File: src/rtl/cpu_pkg.sv
// Shared RV32 pipeline types: datapath widths, ALU control encodings and the
// ID/EX pipeline register layout.
package cpu_pkg;
    localparam int XLEN = 32;
    localparam int RIDX = 5;

    typedef enum logic [1:0] {
        ALUOP_ADD   = 2'b00,
        ALUOP_SUB   = 2'b01,
        ALUOP_FUNCT = 2'b10,
        ALUOP_ADD2  = 2'b11
    } aluop_e;

    localparam logic [3:0] FUNCT_ADD  = 4'h0;
    localparam logic [3:0] FUNCT_SUB  = 4'h8;
    localparam logic [3:0] FUNCT_SLL  = 4'h1;
    localparam logic [3:0] FUNCT_SLT  = 4'h2;
    localparam logic [3:0] FUNCT_SLTU = 4'h3;
    localparam logic [3:0] FUNCT_XOR  = 4'h4;
    localparam logic [3:0] FUNCT_SRL  = 4'h5;
    localparam logic [3:0] FUNCT_SRA  = 4'hD;
    localparam logic [3:0] FUNCT_OR   = 4'h6;
    localparam logic [3:0] FUNCT_AND  = 4'h7;

    typedef struct packed {
        logic            valid;
        logic [RIDX-1:0] rs1;
        logic [RIDX-1:0] rs2;
        logic [RIDX-1:0] rd;
        logic [XLEN-1:0] rs1_val;
        logic [XLEN-1:0] rs2_val;
        logic [XLEN-1:0] imm;
        logic            alusrc;
        logic [1:0]      aluop;
        logic [3:0]      funct;
        logic            regwrite;
        logic            memread;
        logic            memwrite;
    } id_ex_t;
endpackage

File: src/rtl/forward_unit.sv
// Per-operand bypass mux: EX/MEM beats MEM/WB, x0 never forwards.
module forward_unit #(
    parameter int XLEN = 32,
    parameter int RIDX = 5
) (
    input  logic [RIDX-1:0] rs,
    input  logic [XLEN-1:0] rs_val,
    input  logic [RIDX-1:0] mem_rd,
    input  logic            mem_regwrite,
    input  logic [XLEN-1:0] mem_result,
    input  logic [RIDX-1:0] wb_rd,
    input  logic            wb_regwrite,
    input  logic [XLEN-1:0] wb_result,
    output logic [XLEN-1:0] fwd
);
    logic hit_mem, hit_wb;

    assign hit_mem = mem_regwrite && (mem_rd != '0) && (mem_rd == rs);
    assign hit_wb  = wb_regwrite  && (wb_rd  != '0) && (wb_rd  == rs);

    always_comb begin
        fwd = rs_val;
        if (hit_mem)     fwd = mem_result;
        else if (hit_wb) fwd = wb_result;
    end
endmodule

File: src/rtl/ex_operand_stage.sv
// ID/EX pipeline register with operand forwarding and load-use stall/bubble.
module ex_operand_stage #(
    parameter int XLEN = cpu_pkg::XLEN,
    parameter int RIDX = cpu_pkg::RIDX
) (
    input  logic            clk,
    input  logic            rst_n,
    input  logic            id_valid,
    input  logic [RIDX-1:0] id_rs1,
    input  logic [RIDX-1:0] id_rs2,
    input  logic [RIDX-1:0] id_rd,
    input  logic [XLEN-1:0] id_rs1_val,
    input  logic [XLEN-1:0] id_rs2_val,
    input  logic [XLEN-1:0] id_imm,
    input  logic            id_alusrc,
    input  logic [1:0]      id_aluop,
    input  logic [3:0]      id_funct,
    input  logic            id_regwrite,
    input  logic            id_memread,
    input  logic            id_memwrite,
    input  logic            flush,
    input  logic [RIDX-1:0] mem_rd,
    input  logic            mem_regwrite,
    input  logic [XLEN-1:0] mem_result,
    input  logic [RIDX-1:0] wb_rd,
    input  logic            wb_regwrite,
    input  logic [XLEN-1:0] wb_result,
    output logic            stall,
    output logic            ex_valid,
    output logic [XLEN-1:0] ex_a,
    output logic [XLEN-1:0] ex_b,
    output logic [XLEN-1:0] ex_store_data,
    output logic [1:0]      ex_aluop,
    output logic [3:0]      ex_funct,
    output logic [RIDX-1:0] ex_rd,
    output logic            ex_regwrite,
    output logic            ex_memread,
    output logic            ex_memwrite
);
    import cpu_pkg::*;

    localparam int NUM_OPS = 2;

    id_ex_t q, d;
    logic   hz;

    logic [NUM_OPS-1:0][RIDX-1:0] op_idx;
    logic [NUM_OPS-1:0][XLEN-1:0] op_val;
    logic [NUM_OPS-1:0][XLEN-1:0] op_fwd;

    // Conservative: rs2 is compared even when the immediate replaces it.
    assign hz = q.valid && q.memread && (q.rd != '0) && id_valid &&
                ((q.rd == id_rs1) || (q.rd == id_rs2));
    assign stall = hz && !flush;

    always_comb begin
        d          = '0;
        d.valid    = id_valid;
        d.rs1      = id_rs1;
        d.rs2      = id_rs2;
        d.rd       = id_rd;
        d.rs1_val  = id_rs1_val;
        d.rs2_val  = id_rs2_val;
        d.imm      = id_imm;
        d.alusrc   = id_alusrc;
        d.aluop    = id_aluop;
        d.funct    = id_funct;
        d.regwrite = id_regwrite;
        d.memread  = id_memread;
        d.memwrite = id_memwrite;
    end

    // Bubble is the all-zero record, so flush and hazard share one path.
    always_ff @(posedge clk or negedge rst_n) begin
        if (!rst_n)          q <= '0;
        else if (flush || hz) q <= '0;
        else                 q <= d;
    end

    assign op_idx = {q.rs2, q.rs1};
    assign op_val = {q.rs2_val, q.rs1_val};

    for (genvar i = 0; i < NUM_OPS; i++) begin : g_fwd
        forward_unit #(.XLEN(XLEN), .RIDX(RIDX)) u_fwd (
            .rs          (op_idx[i]),
            .rs_val      (op_val[i]),
            .mem_rd      (mem_rd),
            .mem_regwrite(mem_regwrite),
            .mem_result  (mem_result),
            .wb_rd       (wb_rd),
            .wb_regwrite (wb_regwrite),
            .wb_result   (wb_result),
            .fwd         (op_fwd[i])
        );
    end

    assign ex_valid      = q.valid;
    assign ex_a          = op_fwd[0];
    assign ex_b          = q.alusrc ? q.imm : op_fwd[1];
    assign ex_store_data = op_fwd[1];
    assign ex_aluop      = q.aluop;
    assign ex_funct      = q.funct;
    assign ex_rd         = q.rd;
    assign ex_regwrite   = q.valid && q.regwrite;
    assign ex_memread    = q.valid && q.memread;
    assign ex_memwrite   = q.valid && q.memwrite;
endmodule

File: config.mk
export PLATFORM = asap7
export DESIGN_NAME = ex_operand_stage
export DESIGN_NICKNAME = d
export VERILOG_FILES = /design/src/rtl/cpu_pkg.sv /design/src/rtl/forward_unit.sv /design/src/rtl/ex_operand_stage.sv
export SDC_FILE = /design/constraint.sdc
export NUM_CORES = 1
export LEC_CHECK = 0
export BUFFER_PORTS_ARGS = -buffer_cell BUFx3_ASAP7_75t_R
export CAP_MARGIN = 20
export CORE_UTILIZATION = 46
export CORNER = TC
export CTS_CLUSTER_SIZE = 30
export DETAILED_ROUTE_END_ITERATION = 12
export GPL_TIMING_DRIVEN = 0
export PLACE_DENSITY = 0.82
export SYNTH_ARGS = -nofsm -noshare
export SYNTH_HDL_FRONTEND = slang
export SYNTH_SLANG_ARGS = --single-unit
File: constraint.sdc
# times in ps, capacitances in fF
create_clock -name clk -period 280 [get_ports clk]
set_clock_uncertainty 10 [all_clocks]
set_input_delay 14 -clock clk [delete_from_list [all_inputs] [get_ports clk]]
set_output_delay 14 -clock clk [all_outputs]
set_load 2 [all_outputs]
# After elaboration in Yosys (flattened, before gate mapping)
# Cells that the tools add are included.
word_totals:
  reg_bits: 122
  latch_bits: 0
  mem_bits_rw: 0
  romBits: 0
  input_bits: 201
  out_inout_bits: 112
  wordCells: 44
  memories: 0
classes:
  add_sub_neg: 0
  n_mul: 0
  n_div: 0
  n_lt_le_gt_ge: 0
  eq_ne: 6
  shift: 0
  n_mux: 6
  bitwise_logic: 0
  n_reduce_logical: 19
ops:
  columns: ["op", "n"]
  rows:
  - ["$mux W32", 5]
  - ["$mux W122", 1]
  - ["$eq A5 B5 Y1", 6]
  - ["$reduce_bool A5 Y1", 3]
  - ["$logic_and A1 B1 Y1", 13]
  - ["$logic_or A1 B1 Y1", 2]
  - ["$logic_not A1 Y1", 1]

# Longest topological paths before layout
# Gate-level depths: netlist of the first run.
depth:
  word_depth: 6
  ltp_mapped: 6
  mapped_depth_nobuf: 5

# Hierarchy
# From an unflattened synthesis of the first run, not the netlist that was laid out.
unflattened:
  cells_unflattened: 817
  area_unflattened_um2: 118.987
modules_own_cells:
  columns: ["mod", "n_inst", "cells_each", "area_each_um2", "seq_area_each_um2"]
  rows:
  - ["ex_operand_stage", 1, 459, 75.072, 46.248]
  - ["forward_unit", 2, 179, 21.957, 0.000]

# Worst setup path before layout of the first run
# OpenSTA, ideal clock, no wires.
synth_path:
  kind: "flip-flop to output port"
  start: "reg q (netlist bit op_idx[6])"
  end: "out ex_store_data[21]"
  arrival_ps: 272.8
  required_ps: 256.0
  slack_ps: -16.8
  stages_incl_launch_ff: 7
  n_path_buf: 1
  cell_sequence: "DFFASRHQNx1 > XNOR2x1 > OR5x1 > OR2x6 > BUFx6f > OA211x2 > AO21x2"
synth_via:
  elab_chain_cells: 4
  elab_cells_between_ends: 6
  cone_classes: "eq/ne (2); mux (2); reduce/logical (2)"
synth_rtl:
  columns: ["item", "line", "text"]
  rows:
  - ["start: declaration", "ex_operand_stage.sv:44", "id_ex_t q, d;"]
  - ["start signal: assignment", "ex_operand_stage.sv:75", "if (!rst_n) q <= '0;"]
  - ["start signal: assignment", "ex_operand_stage.sv:76", "else if (flush || hz) q <= '0;"]
  - ["start signal: assignment", "ex_operand_stage.sv:77", "else q <= d;"]
  - ["$eq A5 B5 Y1", "forward_unit.sv:19", "assign hit_wb = wb_regwrite && (wb_rd != '0) && (wb_rd == rs);"]
  - ["$logic_and A1 B1 Y1", "forward_unit.sv:19", null]
  - ["$mux W32", "forward_unit.sv:24", "else if (hit_wb) fwd = wb_result;"]
  - ["$mux W32 *", "forward_unit.sv:23", "if (hit_mem) fwd = mem_result;"]
  - ["end: declaration", "ex_operand_stage.sv:32", "output logic [XLEN-1:0] ex_store_data,"]
# Every way passes the cells marked *; elsewhere a longest branch is shown, timed or not.

# Final worst setup path of the first run
layout_path:
  start: "reg q (netlist bit op_idx[6])"
  end: "out ex_b[12]"
layout_via:
  elab_chain_cells: 5
  elab_cells_between_ends: 7
  cone_classes: "eq/ne (2); mux (3); reduce/logical (2)"
layout_rtl:
  columns: ["item", "line", "text"]
  rows:
  - ["$eq A5 B5 Y1", "forward_unit.sv:19", null]
  - ["$logic_and A1 B1 Y1", "forward_unit.sv:19", null]
  - ["$mux W32", "forward_unit.sv:24", null]
  - ["$mux W32 *", "forward_unit.sv:23", null]
  - ["$mux W32 *", "ex_operand_stage.sv:99", "assign ex_b = q.alusrc ? q.imm : op_fwd[1];"]
  - ["end: declaration", "ex_operand_stage.sv:31", "output logic [XLEN-1:0] ex_b,"]
# Marks and branches as above.

==> key figures, run 1 <==
Pwr
  • Combinational power share: 35.6%
  • Leakage: 166 nW
  • Pwr dens: 8250 nW/um^2
  • Int Pwr: 1.07 mW
  • Max VDD drop: 4.58 mV
  • Clock power frac: about two fifths
  • Flop pwr share: around 26%
  • Total power: 1.56 mW
  • Switching Fraction: 31.5%
  • Net Sw Power: 0.490 mW

Finish
  • Synth-to-layout area growth: 82.4%
  • Total Nets Final: about 2k
  • Final Core Density: 84.9%
  • Share of cells above drive strength 1: 66.1%
  • Fill count: 655
  • N_diodes: 0

Route
  • DRT antenna net count: 0
  • Avg Vias per Cell: 7.25
  • DRT iter0 DRCs: 347
  • Number of iterations in the first detailed-routing pass: 4
  • Wirelength per Cell: between 2 and 3 um
  • Final WL: roughly 5.2 mm
  • Vias post-DR: 13.5k
  • Residual DRC: 0

CTS
  • Clock Latency Late Sink: 89 ps
  • CTS root buffer: BUFx4
  • Cts bufs inserted: 17
  • CTS tree: done
  • CTS H-Tree Depth: 4
  • CTS Sinks: 122
  • Clk slew on worst S/H paths: 17 ps
  • Clock Path Buffers: 2

Global route
  • Tot GR Track Use: 16.3%
  • Global route overflow: 0
  • Vias in the first global route: roughly 11k
  • Largest net degree at the start of global routing: 57
  • First-pass GRT wire length: roughly 5.7 mm

Place
  • DPL Wire Length: 2.64 mm
  • GPL Wtd Cong: 0.631
  • Number of I/O port buffers: 312
  • Placement Setup Slack: -57.1 ps

Synth
  • Distinct cells, synth: 32
  • Asr flop ratio synth: between 90% and 100%
  • Most frequent cell after synthesis: AO21x1
  • Syn Area/Cell: 0.139 sq um
  • Seq/Total Area, Yosys: 44.7%
  • Yosys reg bits: 122
  • Commonest cells in the netlist: 129 x AO21x1, 122 x DFFASRHQNx1, 87 x AND3x1
  • Ys Warns: 1
  • Synth top area cells: DFFASRHQNx1 45%, AO21x1 11%, AND3x1 7.4%
  • Post-synth top flop: DFFASRHQNx1
  • Area leader, netlist: DFFASRHQNx1
  • Syn Inst Count: 742
  • Share of the synthesized area in the top cell type: between 40 and 50%
  • Synthesized cell area: 103 sq um

STA
  • Fmax: 2280 MHz
  • Setup TNS: -20182 ps
  • Worst-Margin Slew: 134 ps
  • RSZ-0062 raised after global routing: yes
  • Max-slew headroom: 58.0%
  • Post-route setup slack: -159 ps
  • Worst hold margin: -0.945 ps
  • Post-route minimum period: 439 ps
  • Final hold vios: 3
  • Pins Over Slew Limit: 0
  • Fin crit share: 157%
  • Setup violators final: 219

Worst setup path
  • WS Path Type: register to output pin
  • Critical Path RT: 256 ps
  • Endpoint class of the critical path: output pin
  • Startpoint Class: register
  • CP Data Arrival Time: 415 ps
  • Crit path max fanout: 10

Die
  • Die Height: about 17 um
  • Die X: 17.0 um
  • Core footprint: roughly 220 sq um
  • DIE AREA: approximately 290 sq um
  • # rows: 55
  • Initial core utilization: 46.5%
  • Ports: 313

Outcome
  • Failing checks: negative hold slack, negative setup slack
  • Outcome: finished, violations left

Hold path
  • Worst Hold Class: input pin to register

Run
  • Max Cap Viol: 0
power by group through the flow:
stage / clock network, mW / logic, mW / registers, mW
after global placement: 0 / 0.373 / 0.407
after CTS: 0.578 / 0.454 / 0.400
final: 0.599 / 0.554 / 0.402
after floorplan: 0 / 0.211 / 0.406
after detailed placement: 0 / 0.380 / 0.407
after global routing: 0.607 / 0.564 / 0.402
kinds of logic (layout without fill, tap and decap cells):
logic type      after synthesis  count (layout)  synth area share (%)
simple gates                180             180                  16.4
compound gates              258             258                  24.8
flops                       122             122                  44.7
xor+xnor                     27              27                  4.33
buf+inv                     154            1047                  9.75
other cells                   1             122                0.0423
worst max-delay path: stages (launching register included):
cell and delay (ps):
DFFASRHQNx1 81, XNOR2x1 34, OR5x1 59, NOR2x2 36, BUFx3 39, AO21x1 27
OA21x2 25, BUFx3 20
stage by stage:
stage | std cells | instance area (sq um)
floorplan | 863 | 109
global placement | 1285 | 139
detailed placement | 1287 | 140
CTS | 1595 | 167
global route | 1866 | 189
finish | 1866 | 189
layer usage:
layer  vias to the layer above  part of all wire, %  wire, um  global-route usage (%)
M7                           -                    0         0                       0
M2                        6690                   24      1220                    31.5
M4                         437                   18       943                    5.98
M5                          18                  8.5       440                    7.17
M6                           0                 0.13         7                       0
M3                        1971                   50      2580                    35.1
M1                        4421                    -         -                       -
final cells by class:
class | instances | area, sq um | share of cell area [%]
multi-input combinational | 465 | 47.2 | 25.1
buffer | 76 | 7.67 | 4.07
timing repair buffer | 861 | 70.1 | 37.2
sequential | 122 | 46.2 | 24.5
inverter | 78 | 3.41 | 1.81
tie | 122 | 5.34 | 2.83
clock buffer | 25 | 4.72 | 2.51
clock inverter | 7 | 0.642 | 0.340
tap | 110 | 3.21 | 1.70
state kept, by name, indices dropped and copies added, names as in the netlist:
name and flops:
ex_aluop 2, ex_funct 4, ex_rd 5, ex_valid 1, op_idx 10, op_val 64, q 36
repair_timing:
action,CTS,global route
pin swaps,8,19
setup endpoints to repair,219,219
setup buffers,8,8
cloned,0,2
gates resized for setup,30,34
endpoints found under the hold margin,244,116
hold buffers,268,262
layout by cell type, fill, tap and decap left out, drive strengths merged, types with 6 or more instances in the layout:
cell       count
AND3         123
TIEHI        122
DFFASRHQN    122
OR5            6
INV           85
OA211         63
NAND2         36
XNOR2         20
AO21         158
XOR2           7
NOR2           6
OA21          31
BUF          962
path summary, 6_finish.rpt:
kind	start	to	slack (ps)	depth (start not counted)
hold / removal	id_rs1_val[29]	op_val[29]$_DFF_PN0_	-0.9	6
setup / recovery	op_idx[6]$_DFF_PN0_	ex_b[12]	-159	7
max in group asynchronous	rst_n	op_val[6]$_DFF_PN0_	138	6
hold reg to reg	q[1]$_DFF_PN0_	op_idx[9]$_DFF_PN0_	156	6
setup reg to reg	ex_rd[0]$_DFF_PN0_	op_val[31]$_DFF_PN0_	-59	8
min in group asynchronous	rst_n	ex_funct[1]$_DFF_PN0_	5	5
Note: power is estimated with default switching activity, not from simulation.
==> run 2: changes to the inputs <==
Settings changed: CORE_UTILIZATION 46 to 48, PLACE_DENSITY 0.82 to 0.83, SYNTH_HIERARCHICAL set to 1, SYNTH_MINIMUM_KEEP_SIZE set to 0.
==> key figures, run 2 <==
Global route
  • Tot GR Track Use: 16.0%
  • Vias in the first global route: 11.8k
  • Largest net degree at the start of global routing: 55
  • First-pass GRT wire length: 6.34 mm
  • Global route overflow: 0

Finish
  • Final design area excluding fillers: 212 sq um
  • Most frequent cells in the layout: 590 x BUFx2, 286 x BUFx3, 122 x DFFASRHQNx1, 122 x TIEHIx1, 95 x OA21x2
  • Commonest non-fill, non-tap cell in the layout: BUFx2
  • Final Core Density: 86.2%
  • N_diodes: 0
  • Post-layout instance count excluding filler cells: 1980
  • Synth-to-layout area growth: 78.3%
  • Total Nets Final: 2052
  • Share of cells above drive strength 1: 69.6%
  • Largest register FFs: 64

Place
  • DPL Wire Length: 2.78 mm
  • Post-DP Area: between 150 and 200 sq um
  • Number of I/O port buffers: ~310
  • GPL Wtd Cong: 0.609
  • Placement Setup Slack: -65.5 ps
  • DP Cell Count: between 1k and 1.5k

Pwr
  • Leakage: 200 nW
  • Pwr dens: 7260 nW/um^2
  • Max VDD drop: 3.91 mV

Hold path
  • Worst-case hold path end point: q[39]$_DFF_PN0_
  • Worst Hold Class: input pin to register
  • Worst Hold Path Cells: 6
  • Hold path start: id_imm[29]

Route
  • Vias post-DR: between 10k and 15k
  • Final WL: 5.23 mm
  • Avg Vias per Cell: 7.17
  • DRT antenna net count: 0
  • DRT iter0 DRCs: between 300 and 400
  • Residual DRC: 0
  • Wirelength per Cell: 2.64 um
  • Number of iterations in the first detailed-routing pass: 4

CTS
  • Cts bufs inserted: 17
  • CTS root buffer: BUFx4
  • Clock Path Buffers: 2
  • CTS H-Tree Depth: 4
  • CTS Sinks: 122
  • Clock Latency Late Sink: ~84 ps
  • CTS tree: done
  • Clk slew on worst S/H paths: around 16 ps

Synth
  • Distinct cells, synth: 28
  • Synthesized cell area: 119 sq um
  • Yosys reg bits: between 100 and 150
  • Commonest cells in the netlist: 122 x DFFASRHQNx1, 95 x OA21x2, 92 x INVx1
  • Area leader, netlist: DFFASRHQNx1
  • Syn Inst Count: between 800 and 900
  • Syn Area/Cell: 0.146 sq um
  • Seq/Total Area, Yosys: 38.9%
  • Most frequent cell after synthesis: DFFASRHQNx1
  • Ys Warns: 34
  • Share of the synthesized area in the top cell type: 38.9%
  • Synth top area cells: DFFASRHQNx1 39%, OA31x2 12%, OA21x2 8.1%
  • Post-synth top flop: DFFASRHQNx1
  • Asr flop ratio synth: 100%

Outcome
  • Outcome: finished, violations left
  • Failing checks: negative setup slack

STA
  • Post-route minimum period: 435 ps
  • Max-slew headroom: 53.1%
  • RSZ-0062 raised after global routing: yes
  • Fin crit share: 155%
  • Post-route setup slack: -155 ps
  • Final hold vios: 0
  • Worst hold margin: 2.73 ps
  • Fmax: 2300 MHz
  • Pins Over Slew Limit: 0
  • Setup violators final: 219
  • Worst-Margin Slew: 150 ps

Die
  • DIE AREA: 315 sq um
  • Die Height: 17.7 um
  • Die X: about 18 um
  • Core footprint: 246 sq um
  • Ports: 313
  • Initial core utilization: 48.4%
  • # rows: between 50 and 60

Worst setup path
  • CP Data Arrival Time: between 400 and 500 ps
  • CP top delay family: simple AND/OR/NAND/NOR gates
  • Endpoint class of the critical path: output pin
  • Crit path max fanout: 10
  • R2R Setup Slk: -64 ps
  • Max incr delay on CP: 61 ps
  • WS Path Type: register to output pin
  • CP Cell Sequence: INVx2 -> XOR2x2 -> OR5x2 -> BUFx6f -> BUFx6f -> OR3x1 -> OA31x2 -> OA21x2 -> BUFx3
  • Critical Path RT: 256 ps
  • Reg-to-Reg Start: ex_rd[1]$_DFF_PN0_
  • CP bufs+invs: 4
  • Reg2reg end: op_val[46]$_DFF_PN0_
  • Startpoint Class: register
  • Worst reg2reg path depth: 8
  • Slowest-stage cell, CP: DFFASRHQNx1
  • CP dominant cell by count: BUFx6f

Run
  • Max Cap Viol: 0
==> run 2: changes by cell type after synthesis, sizes merged, moves of 14 or more <==
cell   previous run  this run
OA31              0        64
OR3               0        64
OA211            63         0
AO21            158         3
OA21             31        95
BUF              76        97
AND5              1        64
INV              78        92
==> run 2: worst max-delay path by stage <==
| stage | startpoint | endpoint | depth (start not counted) |
|---|---|---|---|
| 2_1_floorplan | op_idx[6]$_DFF_PN0_ | ex_b[10] | 7 |
| 3_3_place_gp | op_idx[6]$_DFF_PN0_ | ex_b[8] | 8 |
| 3_5_place_dp | op_idx[6]$_DFF_PN0_ | ex_b[8] | 8 |
| 4_1_cts | op_idx[8]$_DFF_PN0_ | ex_b[20] | 8 |
| 5_1_grt | op_idx[6]$_DFF_PN0_ | ex_b[5] | 9 |
| 6_report | op_idx[7]$_DFF_PN0_ | ex_b[5] | 9 |
==> run 2: worst register-to-register path, delay by kind of cell, from the launching register on <==
kind                      cells  stage delay (ps)
buffers and inverters         4               95
and+or+nand+nor               2               70
DFF                           1               75
AOI/OAI and AO/OA             1               43
xor gates and xnor gates      1               42
==> run 2: cell families (layout without fill, tap and decap cells) <==
kind of cell              count (synthesis)  after routing  synth area share, %
and+or+nand+nor                         310            310                 25.7
buffers and inverters                   189           1115                 11.0
AOI/OAI and AO/OA                       167            167                 20.7
DFF                                     122            122                 38.9
xor gates and xnor gates                 28             28                 3.80
other                                     1            122               0.0368
==> run 2: repair_timing <==
item | CTS | global route
endpoints found under the setup margin | 219 | 219
gates cloned | 13 | 8
pin swaps | 52 | 71
hold buffers | 287 | 245
setup buffers | 20 | 15
hold endpoints to repair | 190 | 111
gates resized for setup | 113 | 72
==> run 2: layout make-up <==
type	count	area [sq um]
buffer	95	10.6
clock buffer	19	3.72
clock inverter	13	1.15
fill	843	33.9
inverter	92	4.13
multi-input combinational	505	59.9
sequential	122	46.2
tap	116	3.38
tie	122	5.34
timing repair buffer	896	77.8
==> run 2: power by group <==
group	switching, mW	internal, mW
clock network	0.254	0.296
logic	0.253	0.338
registers	0.0131	0.386
total	0.521	1.02
==> run 2: stage by stage <==
stage | setup TNS [ps] | total power [mW]
5_1_grt | -20371 | 1.57
3_5_place_dp | -6374 | 0.812
4_1_cts | -17317 | 1.44
6_report | -18923 | 1.54
2_1_floorplan | -800 | 0.638
3_3_place_gp | -5930 | 0.804
==> run 2: metal layers <==
layer  track usage, %  wire (um)
M2               31.2       1340
M3               34.8       2700
M4               6.32        811
M5               5.66        365
M6                  0          0
M7              0.107          2
==> run 3: changes to the inputs <==
Settings changed: CORE_MARGIN set to 2, CORE_UTILIZATION 48 to 30, PLACE_DENSITY 0.83 to 0.58.
==> key figures, run 3 (synthesized netlist as in run 2, its figures left out) <==
Outcome
  • Failing checks: negative setup slack
  • Outcome: finished, violations left

Worst setup path
  • Critical Path RT: 256 ps
  • Crit path max fanout: 5
  • Slowest-stage cell, CP: OR5x2
  • CP dominant cell by count: BUFx6f
  • CP Cell Sequence: INVx2 -> XOR2x2 -> OR5x2 -> BUFx6f -> BUFx12f -> OR3x1 -> OA31x2 -> OA21x2 -> BUFx6f
  • WS Path Type: register to output pin
  • Max incr delay on CP: 70 ps
  • Endpoint class of the critical path: output pin
  • Startpoint Class: register
  • CP Data Arrival Time: 417 ps

Global route
  • Largest net degree at the start of global routing: 52
  • Busiest grt layer: M2
  • Grt M3 use: 19.2%
  • Vias in the first global route: approximately 11k
  • Global route overflow: 0
  • M4 usage: 4.13%
  • M2 usage: slightly below 20%
  • First-pass GRT wire length: 6.70 mm
  • Tot GR Track Use: 9.81%

STA
  • Setup violators final: 210
  • Fmax: ~2300 MHz
  • Fin crit share: 158%
  • Post-route setup slack: -161 ps
  • RSZ-0062 raised after global routing: yes
  • Post-route minimum period: 441 ps
  • Final hold vios: 0
  • Max-slew headroom: 47.8%
  • Worst-Margin Slew: ~170 ps
  • Setup TNS: -20831 ps
  • Pins Over Slew Limit: 0

Route
  • Wirelength per Cell: 2.50 um
  • Vias post-DR: 13.5k
  • Avg Vias per Cell: 6.35
  • DRT antenna net count: 0
  • Final WL: 5.33 mm
  • DRT iter0 DRCs: 272
  • Residual DRC: 0
  • Number of iterations in the first detailed-routing pass: 4

Place
  • DP Cell Count: 1398
  • DPL Wire Length: 3.57 mm
  • Placement Setup Slack: -74.7 ps
  • GPL Wtd Cong: 0.586
  • Number of I/O port buffers: between 300 and 400

Finish
  • Most frequent cells in the layout: 673 x BUFx2, 273 x BUFx3, 129 x BUFx6f
  • Share of cells above drive strength 1: between 70% and 80%
  • Post-layout instance count excluding filler cells: 2129
  • N_diodes: 0
  • Largest register FFs: 64
  • Commonest non-fill, non-tap cell in the layout: BUFx2
  • Total Nets Final: about 2.2k
  • Fill count: 1907
  • Synth-to-layout area growth: 90.4%

Pwr
  • Total power: 1.62 mW
  • Leakage: 221 nW
  • Max VDD drop: 3.46 mV
  • Pwr dens: 7140 nW/um^2

Hold path
  • Worst Hold Class: input pin to asynchronous set/reset pin

Die
  • Initial core utilization: 30.5%
  • Die Height: 23.9 um
  • Core footprint: slightly below 400 sq um
  • Ports: between 300 and 400
  • DIE AREA: 572 sq um
  • Die X: 23.9 um
  • # rows: 73

CTS
  • CTS tree: done
  • Clock Latency Late Sink: 88 ps
  • CTS Sinks: 122
  • CTS H-Tree Depth: 4
  • Cts bufs inserted: 17
  • CTS root buffer: BUFx4
  • Clk slew on worst S/H paths: 15 ps
  • Clock Path Buffers: 2

Run
  • Max Cap Viol: 0
run 3: timing repair:
item	CTS	global route
hold buffers	296	316
endpoints found under the hold margin	193	117
gates cloned	9	13
pin swaps	23	75
setup buffers	29	45
gates resized for setup	128	127
setup endpoints to repair	219	219
run 3: per-stage QoR:
step                area (sq um)  utilization (%)  hold slack (ps)
global route                 227             58.0             2.74
global placement             156             40.0             22.1
CTS                          193             49.3            -43.6
detailed placement           157             40.2             19.6
finish                       227             58.0             4.07
floorplan                    125                -            -17.2
run 3: metal layers:
metal | routed length [um] | part of all wire [%]
M6 | 0 | 0
M5 | 398 | 7.5
M3 | 2560 | 48
M7 | 0 | 0
M4 | 639 | 12
M2 | 1730 | 32
run 3: final cells by class:
cell class	count	area [sq um]	share of cell area [%]
plain buffers	90	9.46	4.18
clock buffers	25	4.78	2.11
flip-flops and latches	122	46.2	20.4
multi-input cells	505	60.0	26.5
well taps	146	4.26	1.88
tie cells	122	5.34	2.36
inverters	92	4.10	1.81
clock inverters	7	0.612	0.270
repair buffers	1020	91.7	40.5
run 3: critical path, delay by kind of cell (launching register included):
family                    cells  cell delay, ps
AOI/OAI and AO/OA             2              58
xor gates and xnor gates      1              28
buffers and inverters         4              80
DFF                           1              60
and+or+nand+nor               2              98
run 3: power by group:
group | switching, mW | internal, mW | leakage [nW]
registers | 0.0110 | 0.387 | 19.7
clock network | 0.231 | 0.360 | 7.76
logic | 0.253 | 0.377 | 193
run 3: worst paths after layout:
check                               startpoint                    end  slack, ps  cells after the start
max                        op_idx[6]$_DFF_PN0_                ex_b[5]       -161                      9
min                                      rst_n        q[22]$_DFF_PN0_          4                      5
max reg2reg                 ex_rd[3]$_DFF_PN0_        q[12]$_DFF_PN0_        -71                      9
min reg2reg                     q[1]$_DFF_PN0_    op_idx[1]$_DFF_PN0_        135                      6
max in group asynchronous                rst_n         q[0]$_DFF_PN0_         87                      7
min in group clk                         flush  ex_funct[0]$_DFF_PN0_         11                      5
